$ cat src/rtl/cdc_hs_rx.sv
// Destination-side receiver of the toggle-handshake CDC path: captures the quasi-static
// source word on a new request toggle, offers it on valid/ready, and returns an ack toggle.
module cdc_hs_rx #(
  parameter int DATA_WIDTH = 4,
  parameter int CNT_WIDTH  = 16
) (
  input  logic                  clk,
  input  logic                  rst_n,
  input  logic                  req_sync,
  input  logic [DATA_WIDTH-1:0] data_async,
  output logic                  out_valid,
  input  logic                  out_ready,
  output logic [DATA_WIDTH-1:0] out_data,
  output logic                  ack_tog,
  output logic                  overrun,
  output logic [CNT_WIDTH-1:0]  xfer_count
);

  localparam logic [0:0] ST_IDLE  = 1'b0;
  localparam logic [0:0] ST_VALID = 1'b1;

  logic [0:0] state;
  logic       req_q;
  logic       new_req;

  assign new_req   = (req_sync != req_q);
  assign out_valid = (state == ST_VALID);

  // req_q only follows req_sync on capture, so a request arriving while a word is
  // held stays pending and is picked up from IDLE after that word is accepted.
  always_ff @(posedge clk or negedge rst_n) begin
    if (!rst_n) begin
      state      <= ST_IDLE;
      req_q      <= 1'b0;
      out_data   <= '0;
      ack_tog    <= 1'b0;
      overrun    <= 1'b0;
      xfer_count <= '0;
    end else begin
      case (state)
        ST_IDLE: begin
          if (new_req) begin
            out_data <= data_async;
            req_q    <= req_sync;
            state    <= ST_VALID;
          end
        end
        ST_VALID: begin
          if (new_req) begin
            overrun <= 1'b1;
          end
          if (out_ready) begin
            ack_tog    <= ~ack_tog;
            xfer_count <= xfer_count + CNT_WIDTH'(1);
            state      <= ST_IDLE;
          end
        end
        default: begin
          state <= ST_IDLE;
        end
      endcase
    end
  end

endmodule

$ cat config.mk
export PLATFORM = asap7
export DESIGN_NAME = cdc_hs_rx
export DESIGN_NICKNAME = d
export VERILOG_FILES = /design/src/rtl/cdc_hs_rx.sv
export SDC_FILE = /design/constraint.sdc
export NUM_CORES = 1
export LEC_CHECK = 0
export BUFFER_PORTS_ARGS = -buffer_cell BUFx4_ASAP7_75t_R
export CAP_MARGIN = 20
export CORE_AREA = 0.5 0.5 6.2 6.4
export CORNER = BC
export CTS_BUF_LIST = BUFx4_ASAP7_75t_R
export DETAILED_ROUTE_END_ITERATION = 7
export DIE_AREA = 0 0 6.7 6.9
export GPL_TIMING_DRIVEN = 0
export HOLD_SLACK_MARGIN = 15.0
export PLACE_DENSITY_LB_ADDON = 0.15
export SETUP_SLACK_MARGIN = 50.0
export SYNTH_ARGS = -nofsm -noshare
export SYNTH_HDL_FRONTEND = slang
export SYNTH_SLANG_ARGS = --single-unit
$ cat constraint.sdc
# times in ps, capacitances in fF
create_clock -name clk -period 235 [get_ports clk]
set_input_delay 47 -clock clk [delete_from_list [all_inputs] [get_ports clk]]
set_output_delay 47 -clock clk [all_outputs]
set_load 2 [all_outputs]
== Word-level counts from Yosys, hierarchy flattened ==
Index checks and enable logic that the tools add are counted.
Word-level totals
  output and inout bits: 23
  register bits after elaboration: 24
  bits of input ports: 8
Cells by class
  reduce and logical (&&, ||, !) cells: 3
  $add $sub $neg: 1
  muxes and demuxes: 3
  bitwise logic cells: 2
  eq/ne operators: 1
Operators by type and width (count)
  $add A16 B1 Y16 const B: 1
  $reduce_and A2 Y1: 3
  $mux W1: 2
  $not A1 Y1: 2
  $pmux W1 S2: 1
  $ne A1 B1 Y1: 1

== Longest topological paths before layout ==
Gate-level depths: netlist of the first run.
  depth after elaboration: 3
  depth in mapped cells: 5

== Least setup slack after synthesis of the first run ==
Ideal clock, no wire load.
  path type: register to register
  from: reg xfer_count[4]
  to: reg xfer_count[14]
  arrival time: 167.6 ps
  path buffers: 1
  data required time: 219.7 ps
  cell stages (with the launch flop): 6
  period minus slack after synthesis: 182.9 ps
  path slack: 52.1 ps
  path through: DFFASRHQNx1 OR4x1 OR4x1 BUFx6f OR5x1 XNOR2x1
On the way
  word-level cells in the longest chain between the ends: 1
Ends and longest elaborated chain
  start, declared: RTL line 16  | output logic [CNT_WIDTH-1:0] xfer_count
  start signal, assigned: RTL line 54  | xfer_count <= xfer_count + CNT_WIDTH'(1);
  $add A16 B1 Y16: RTL line 54
Every way passes these cells.
A chain may end at the register's enable or synchronous reset.

== Final worst setup path of the first run ==
  from: reg state (netlist: out_valid)
  to: out out_valid
RTL lines
  start, declared: RTL line 22  | logic [0:0] state;
  start signal, assigned: RTL line 33  | state <= ST_IDLE;
  start signal, assigned: RTL line 45  | state <= ST_VALID;
  start signal, assigned: RTL line 55  | state <= ST_IDLE;
  end, declared: RTL line 11  | output logic out_valid,
No word-level cell between the ends.

==> impl_metrics.json, run 1 <==
{
  "maxSlewViolCount": 0,
  "hold_violations": 0,
  "cts.htree.levels": 1,
  "cp-start-kind": "register",
  "place_area_um2": 22.1,
  "avgViaCountPerCell": 5.28,
  "period_share_pct": 77.2,
  "setup_viol": 0,
  "numCtsBuffers": 3,
  "die_w_um": 6.70,
  "whs_ps": 24.1,
  "fmax_mhz": 5510,
  "crit_chain": "BUFx6f, INVx3, BUFx4",
  "drtIter0Drc": 31,
  "critical_path.max_stage_delay_ps": 48,
  "maxCapViolCount": 0,
  "finalSetupTns_ps": 0,
  "clockBufferDepth": 2,
  "grt_max_degree": 25,
  "worstPathRequired_ps": 188,
  "io_buffers": 30,
  "placementRows": 21,
  "core_um2": 31.8,
  "drive_gt1_share_pct": 39.1,
  "syn_area_per_cell_um2": 0.157,
  "cts_tree": "built",
  "pin_count": 31,
  "die-area_um2": 46.2,
  "p_leak_uw": 0.0121,
  "worst-setup-path-type": "register to primary output",
  "tightest_slew_ps": 43.9,
  "grt_first_pass_wirelength_um": 461,
  "r2r_start": "xfer_count[2]",
  "grt.total_usage_pct": 7.70,
  "period_needed_ps": 181,
  "clock_sinks": 24,
  "crit_fanout": 7,
  "r2r_end": "xfer_count[14]",
  "status": "complete, no violations",
  "dp_hpwl_um": 205,
  "slowest_stage": "DFFASRHQNx1",
  "insertion_delay_ps": 40,
  "firstDrtPassIters": 2,
  "end_kind": "primary output",
  "vdd_drop_max_mv": 19.2,
  "total_power_uw": 762,
  "wl_m3_um": 133,
  "yosysUniqueCellTypes": 17,
  "fin_nets": 183,
  "chipHeight_um": 6.90,
  "seq_area_frac_synth_pct": 54.2,
  "cts_root_buffer": "BUFx4",
  "wl_m4_um": 21,
  "synth-seq-cells": 24,
  "final_area_um2": 23.4,
  "reg2reg_depth": 5,
  "place.gp.congestion": 0.478,
  "wl_m2_um": 100,
  "drc": 0,
  "grt-ovfl-total": 0,
  "syn_inst": 107,
  "area_growth_pct": 39.5,
  "n_antenna_cell": 0,
  "grt_pass1_vias": 1125,
  "holdCritPathClass": "primary input to asynchronous set/reset pin",
  "antenna_left": 0,
  "start_util_pct": 52.7,
  "wl_um": 268,
  "ys.warnings.count": 1,
  "top_layer_used": "M5",
  "reg2reg_slack_ps": 55,
  "syn_area_um2": 16.8,
  "critical_path_arrival_ps": 134,
  "worst-path-buf-inv": 3,
  "power.density_mw_per_mm2": 32500,
  "path_clk_slew_ps": 19,
  "critPathTopFamily": "flip-flops",
  "vias": 1141,
  "fin_worst_skew_ps": 2.12,
  "route.detailed.wl_per_inst_um": 1.24,
  "rsz0062_at_grt": "true",
  "slew_headroom_pct": 86.3
}
-- registers in the layout (all words and copies together) (netlist names) --
signal / count
out_data: 4
ack_tog: 1
xfer_count: 16
overrun: 1
req_q: 1
out_valid: 1
-- cells by family after synthesis --
group	synth area share, %
other cells	0.260
buf+inv	7.81
simple gates	16.9
compound gates	4.34
flops	54.2
xor+xnor	16.5
-- layout by cell type, fill, tap and decap left out --
master       instances
XNOR2x2             14
DFFASRHQNx1         24
INVx3                1
BUFx2                1
XNOR2x1              3
OAI21x1              1
OR4x1                8
OR3x4                1
BUFx4               33
AND2x2               3
AO21x1               7
TIEHIx1             24
INVx1               23
OR2x2                2
BUFx3                9
OR3x1                5
NOR2x1               4
INVx2                2
OR5x1                2
AND3x1               5
BUFx6f               2
-- timing repair --
item	4_1_cts	5_1_grt
hold buffers	1	0
hold endpoints to repair	24	0
gates resized for setup	3	2
setup buffers	5	4
endpoints found under the setup margin	6	4
pin swaps	1	1
-- cell type report --
class	count	area (um2)
Buffer	2	0.292
Clock buffer	3	0.306
Clock inverter	1	0.0583
Fill cell	174	8.41
Inverter	25	1.14
Multi-Input combinational cell	55	6.34
Sequential cell	24	9.10
Tap cell	42	1.22
Tie cell	24	1.05
Timing Repair Buffer	40	3.92
-- power by group --
group / internal, uW / switching (uW)
clock: 32.3 / 46.9
sequential: 230 / 45.3
combinational: 242 / 165
-- routing by layer --
metal,vias to the layer above,global-route usage (%)
M2,623,18.2
M4,20,2.27
M5,0,3.54
M7,-,0
M6,0,0
M3,59,14.5
M1,439,-
-- cells in the mapped netlist --
cell type    count  share of area (%)
AND2x2           3                1.6
AND3x1           5                2.6
AO21x1           7                3.6
BUFx2            1               0.43
BUFx6f           1               0.87
DFFASRHQNx1     24                 54
INVx1           25                6.5
NOR2x1           4                2.1
OAI21x1          1               0.69
OR2x2            2                1.0
OR3x1            5                2.6
OR3x4            1               0.78
OR4x1            8                4.9
OR5x1            2                1.4
TIEHIx1          1               0.26
XNOR2x1          3                3.1
XNOR2x2         14                 13
-- worst register-to-register path, stage delays in order, from the launching register on --
cell         delay, ps
DFFASRHQNx1         48
OR4x1               29
OR4x1               29
BUFx6f              16
OR5x1               36
XNOR2x1             10
-- through the flow --
stage | utilization (%) | std cells | worst slack, ps
finish | 73.6 | 216 | 53.6
global route | 73.6 | 216 | 49.3
CTS | 72.4 | 212 | 49.7
detailed placement | 69.4 | 202 | 45.4
global placement | 69.4 | 202 | 47.5
floorplan | - | 130 | 52.1
-- how the worst max path moves through the flow --
stage / from / cells past startpoint / to / slack (ps)
floorplan: xfer_count[4] / 5 / xfer_count[14] / 52
global placement: xfer_count[3] / 5 / xfer_count[14] / 47
detailed placement: xfer_count[4] / 5 / xfer_count[14] / 45
CTS: out_valid / 3 / out_valid / 50
global route: out_valid / 3 / out_valid / 49
finish: out_valid / 3 / out_valid / 54
No activity file was read; power rests on OpenSTA's default activity.
==> run 2, diff against run 1 <==
Settings changed: ABC_AREA set to 1, CORE_AREA 0.5 0.5 6.2 6.4 to 0.5 0.5 4.9 9.4, DIE_AREA 0 0 6.7 6.9 to 0 0 5.4 9.9.
Clock period 235 ps to 170 ps, I/O delays scaled along.
==> run 2 against run 1 <==
Net effect:
- area after synthesis is 19% higher
- critical path depth up 2
- die area grew 16%
- via count is 22% higher
- largest cell class is now multi-input combinational cells
- first-iteration DRC count shrank 74%
- combinational power rose by 87%
- sequential cell count stayed put
- register-to-register slack lost 46 ps
- clock power increased by 30%
- utilization increased by 11 points
- routed wire length rose by 30%
- sequential share of layout area fell by 9.9 points
==> impl_metrics.json, run 2 <==
{
  "crit_chain": "NOR2x2, BUFx6f, NAND3x2, NOR3x1, XOR2x2",
  "intPower_uw": 748,
  "finalSetupTns_ps": 0,
  "synthArstFlopShare_pct": 100,
  "n_antenna_cell": 0,
  "area_growth_pct": 57.7,
  "place.gp.congestion": 0.516,
  "drc": 0,
  "maxSlewViolCount": 0,
  "cts_tree": "built",
  "reg2reg_slack_ps": 9,
  "rsz0062_at_grt": "true",
  "clockBufferDepth": 2,
  "io_buffers": 30,
  "critical_path_arrival_ps": 188,
  "layout_setup_ws_ps": 8.85,
  "core_um2": 37.3,
  "antenna_left": 0,
  "vdd_drop_max_mv": 16.1,
  "multi_input_area_um2": 9.77,
  "chipHeight_um": 9.90,
  "holdCritPathClass": "primary input to register",
  "seq_area_frac_synth_pct": 45.7,
  "p_comb_share_pct": 63.4,
  "critical_path.max_stage_delay_ps": 53,
  "grt_max_degree": 25,
  "start_util_pct": 53.4,
  "period_share_pct": 94.8,
  "wl_um": 349,
  "place_area_um2": 26.0,
  "power.density_mw_per_mm2": 38300,
  "worst-setup-path-type": "register to register",
  "regArea_um2": 9.10,
  "setup_viol": 0,
  "drive_gt1_share_pct": 49.8,
  "status": "complete, no violations",
  "synth_area_leaders": "DFFASRHQNx1 (46%), XOR2x2 (8.9%), NOR2x1 (7.9%)",
  "worstPathRequired_ps": 197,
  "power_switching_uw": 456,
  "grt_pass1_vias": 1482,
  "hold_violations": 0,
  "m2_usage_pct": 18.1,
  "p_leak_uw": 0.0187,
  "clock_power_share_pct": 8.5,
  "grt_first_pass_wirelength_um": 607,
  "avgViaCountPerCell": 4.66,
  "synth.top_cell.area_share_pct": 45.7,
  "clock_sinks": 24,
  "syn_area_per_cell_um2": 0.151,
  "m4_usage_pct": 1.98,
  "grt-ovfl-total": 0,
  "place_ws_ps": 1.97,
  "grt-busiest-layer": "M3",
  "swShare_pct": 37.9,
  "maxCapViolCount": 0,
  "dp_hpwl_um": 231,
  "cp-start-kind": "register",
  "yosysUniqueCellTypes": 22,
  "syn_area_um2": 19.9,
  "final_cell_mix": "BUFx3 (39), INVx1 (24), DFFASRHQNx1 (24), TIEHIx1 (24), BUFx4f (20)",
  "grt.total_usage_pct": 9.08,
  "die_w_um": 5.40,
  "crit_fanout": 4,
  "tightest_slew_ps": 74.7,
  "regMostFlops": "xfer_count",
  "yosys.area.top_type": "DFFASRHQNx1",
  "slew_headroom_pct": 76.7,
  "cts_root_buffer": "BUFx4",
  "end_kind": "register",
  "drtIter0Drc": 8,
  "largest_reg_flops": 16,
  "route.detailed.wl_per_inst_um": 1.17,
  "firstDrtPassIters": 3,
  "synth_commonest_cells": "INVx1 (26), DFFASRHQNx1 (24), NOR2x1 (18)",
  "synth-seq-cells": 24,
  "period_needed_ps": 161,
  "numCtsBuffers": 3,
  "ys.warnings.count": 1,
  "largestRegisters": "xfer_count (16), out_data (4)",
  "path_clk_slew_ps": 18,
  "vias": 1393,
  "pwr-share-seq_pct": 28.1,
  "cts.htree.levels": 1,
  "fmax_mhz": 6210,
  "pin_count": 31,
  "fin_worst_skew_ps": 1.50,
  "insertion_delay_ps": 39,
  "placementRows": 32,
  "die-area_um2": 53.5,
  "fin_nets": 245,
  "slowest_stage": "DFFASRHQNx1",
  "syn_inst": 132,
  "fill_cells": 156,
  "final_area_um2": 31.4,
  "synth_most_common_cell": "INVx1",
  "grtUsagem3_pct": 20.4,
  "synth-main-ff-cell": "DFFASRHQNx1",
  "final_common_cell": "BUFx3"
}
==> run 2: power groups by stage <==
stage | logic (uW) | registers [uW] | clock network, uW
3_5_place_dp | 506 | 364 | 0
2_1_floorplan | 366 | 356 | 0
5_1_grt | 791 | 342 | 111
3_3_place_gp | 501 | 362 | 0
6_report | 763 | 338 | 103
4_1_cts | 717 | 337 | 105
==> run 2: worst max-delay path: cells and delay by family, from the launching register on <==
family / cells / cell delay, ps
flip-flops: 1 / 53
XOR/XNOR: 1 / 26
AND/OR/NAND/NOR: 3 / 49
buffers and inverters: 1 / 18
==> run 2: cell families (layout without fill, tap and decap cells) <==
| group | after synthesis | in the layout | share of synthesized area, % |
|---|---|---|---|
| flops | 24 | 24 | 45.7 |
| xor+xnor | 13 | 13 | 10.5 |
| simple gates | 53 | 53 | 30.3 |
| buf+inv | 29 | 109 | 7.17 |
| other cells | 1 | 24 | 0.220 |
| compound gates | 12 | 12 | 6.08 |
==> run 2: worst paths after layout <==
check / from / cells past startpoint / to
hold / removal: data_async[0] / 3 / out_data[0]
min in group asynchronous: rst_n / 3 / xfer_count[9]
max in group asynchronous: rst_n / 3 / out_valid
hold reg to reg: overrun / 2 / overrun
setup / recovery: xfer_count[1] / 5 / xfer_count[11]
setup reg to reg: xfer_count[1] / 5 / xfer_count[11]
==> run 2: metrics by stage <==
step	total power [uW]	util [%]	cells	hold slack (ps)
3_5_place_dp	869	69.6	249	42.3
4_1_cts	1160	81.2	290	19.0
5_1_grt	1240	84.1	299	19.2
6_report	1200	84.1	299	19.4
3_3_place_gp	863	69.6	249	42.7
2_1_floorplan	722	-	155	17.1
==> run 2: what timing repair did <==
action | in CTS | in global routing
hold endpoints to repair | 25 | 0
pin swaps | 17 | 9
gates resized for setup | 33 | 5
endpoints found under the setup margin | 44 | 46
setup buffers | 35 | 9
hold buffers | 3 | 0
==> run 2: area by class of cell <==
type | count | share of cell area, %
clock buffers | 3 | 0.975
repair buffers | 77 | 25.0
flip-flops and latches | 24 | 29.0
plain buffers | 1 | 0.464
multi-input cells | 78 | 31.1
tie cells | 24 | 3.34
well taps | 64 | 5.94
inverters | 28 | 4.22
==> run 2: per-layer routing <==
metal | part of all wire (%) | wire [um] | vias to the layer above
M1 | - | - | 571
M2 | 31 | 109 | 748
M3 | 59 | 206 | 53
M4 | 5.7 | 20 | 21
M5 | 3.4 | 12 | 0
M6 | 0 | 0 | 0
M7 | 0 | 0 | -
==> run 3, diff against run 2 <==
Settings changed: CELL_PAD_IN_SITES_DETAIL_PLACEMENT set to 1, CELL_PAD_IN_SITES_GLOBAL_PLACEMENT set to 1, CORE_AREA 0.5 0.5 4.9 9.4 to 0.5 0.5 5.3 10.2, CTS_CLUSTER_DIAMETER set to 10, DIE_AREA 0 0 5.4 9.9 to 0 0 5.8 10.7.
==> run 3 against run 2 <==
Net effect:
- first-iteration DRC count grew 100%
- sequential share of layout area shrank 0.61 points
- final cell count grew 4.0%
- cell area grew 2.1%
- register-to-register slack gained 2 ps
- utilization shrank 13 points
- worst setup slack gained 1.6 ps
- clock power is essentially flat
- worst hold slack lost 0.85 ps
- fmax grew 1.0%
- sequential cell count is the same
- highest routed layer unchanged
==> impl_metrics.json, run 3 (synthesized netlist as in run 2, its figures left out) <==
{
  "finalSetupTns_ps": 0,
  "setup_viol": 0,
  "fin_nets": 251,
  "placementRows": 35,
  "drive_gt1_share_pct": 51.5,
  "vias": 1452,
  "vdd_drop_max_mv": 16.2,
  "avgViaCountPerCell": 4.67,
  "maxCapViolCount": 0,
  "firstDrtPassIters": 3,
  "place_area_um2": 26.1,
  "cts.htree.levels": 1,
  "cts_root_buffer": "BUFx4",
  "hold_violations": 0,
  "grt.total_usage_pct": 8.46,
  "rsz0062_at_grt": "true",
  "antenna_left": 0,
  "fill_cells": 357,
  "place.gp.congestion": 0.526,
  "grt_pass1_vias": 1538,
  "fmax_mhz": 6270,
  "dp_hpwl_um": 301,
  "drc": 0,
  "grt_first_pass_wirelength_um": 669,
  "path_clk_slew_ps": 19,
  "slew_headroom_pct": 74.0,
  "die_w_um": 5.80,
  "critical_path_arrival_ps": 188,
  "final_cell_mix": "BUFx3 (45), DFFASRHQNx1 (24), TIEHIx1 (24)",
  "chipHeight_um": 10.7,
  "numCtsBuffers": 3,
  "area_growth_pct": 61.1,
  "period_share_pct": 93.8,
  "io_buffers": 30,
  "grt_max_degree": 25,
  "route.detailed.wl_per_inst_um": 1.42,
  "holdCritPathClass": "primary input to register",
  "die-area_um2": 62.1,
  "cts_tree": "built",
  "final_common_cell": "BUFx3",
  "grt-ovfl-total": 0,
  "status": "complete, no violations",
  "n_antenna_cell": 0,
  "p_leak_uw": 0.0194,
  "worstPathRequired_ps": 198,
  "start_util_pct": 44.4,
  "crit_fanout": 6,
  "cp-start-kind": "register",
  "maxSlewViolCount": 0,
  "final_area_um2": 32.1,
  "largestRegisters": "xfer_count (16), out_data (4)",
  "insertion_delay_ps": 40,
  "clockBufferDepth": 2,
  "tightest_slew_ps": 83.3,
  "largest_reg_flops": 16,
  "regMostFlops": "xfer_count",
  "power.density_mw_per_mm2": 38400,
  "clock_sinks": 24,
  "end_kind": "register",
  "core_um2": 44.9,
  "wl_um": 443,
  "fin_worst_skew_ps": 2.36,
  "period_needed_ps": 160,
  "pin_count": 31,
  "drtIter0Drc": 16,
  "worst-setup-path-type": "register to register"
}
## run 3: final timing paths
check | start | cells after the start | slack (ps) | end
setup / recovery | xfer_count[1] | 4 | 10 | xfer_count[12]
hold / removal | data_async[3] | 3 | 19 | out_data[3]
setup reg to reg | xfer_count[1] | 4 | 10 | xfer_count[12]
hold reg to reg | out_data[0] | 2 | 51 | out_data[0]
max in group asynchronous | rst_n | 3 | 120 | xfer_count[5]
min in group asynchronous | rst_n | 3 | 30 | xfer_count[10]
## run 3: what timing repair did
item	4_1_cts	5_1_grt
pin swaps	10	9
setup endpoints to repair	44	44
setup buffers	31	19
hold buffers	3	0
gates cloned	0	0
hold endpoints to repair	25	0
resized for setup	33	7
## run 3: routing by layer
layer	vias up	share of wire, %	track usage (%)	wire (um)
M1	583	-	-	-
M2	786	29	13.9	130
M3	63	62	21.4	276
M4	20	5.0	1.90	22
M5	0	2.9	3.14	13
M6	0	0	0	0
M7	-	0	0	0
## run 3: stage by stage
| step | std cells | util [%] | hold slack (ps) | total power, uW | worst slack (ps) |
|---|---|---|---|---|---|
| after floorplan | 155 | - | 17.1 | 722 | 16.8 |
| after global placement | 255 | 58.2 | 42.5 | 868 | 3.60 |
| after detailed placement | 255 | 58.2 | 42.6 | 879 | 1.50 |
| after CTS | 292 | 66.9 | 19.0 | 1140 | 9.19 |
| after global routing | 311 | 71.4 | 18.2 | 1270 | 5.64 |
| final | 311 | 71.4 | 18.5 | 1230 | 10.5 |
## run 3: final cells by class
class	count	area, um2	share of cell area [%]
clock buffers	3	0.306	0.955
plain buffers	1	0.146	0.455
inverters	28	1.37	4.27
repair buffers	83	8.43	26.3
tie cells	24	1.05	3.27
well taps	70	2.04	6.36
flip-flops and latches	24	9.10	28.4
multi-input cells	78	9.64	30.0
## run 3: worst max-delay path: stages (launching register included)
cell and delay (ps):
DFFASRHQNx1 53, NOR2x2 21, NAND3x2 29, NOR3x1 16
XOR2x2 26
## run 3: where the power goes
| group | total [uW] | internal, uW | switching, uW | leakage, uW |
|---|---|---|---|---|
| Sequential | 340 | 286 | 54.0 | 0.00275 |
| Clock | 105 | 42.9 | 62.5 | 0.000228 |
| Combinational | 785 | 430 | 355 | 0.0164 |
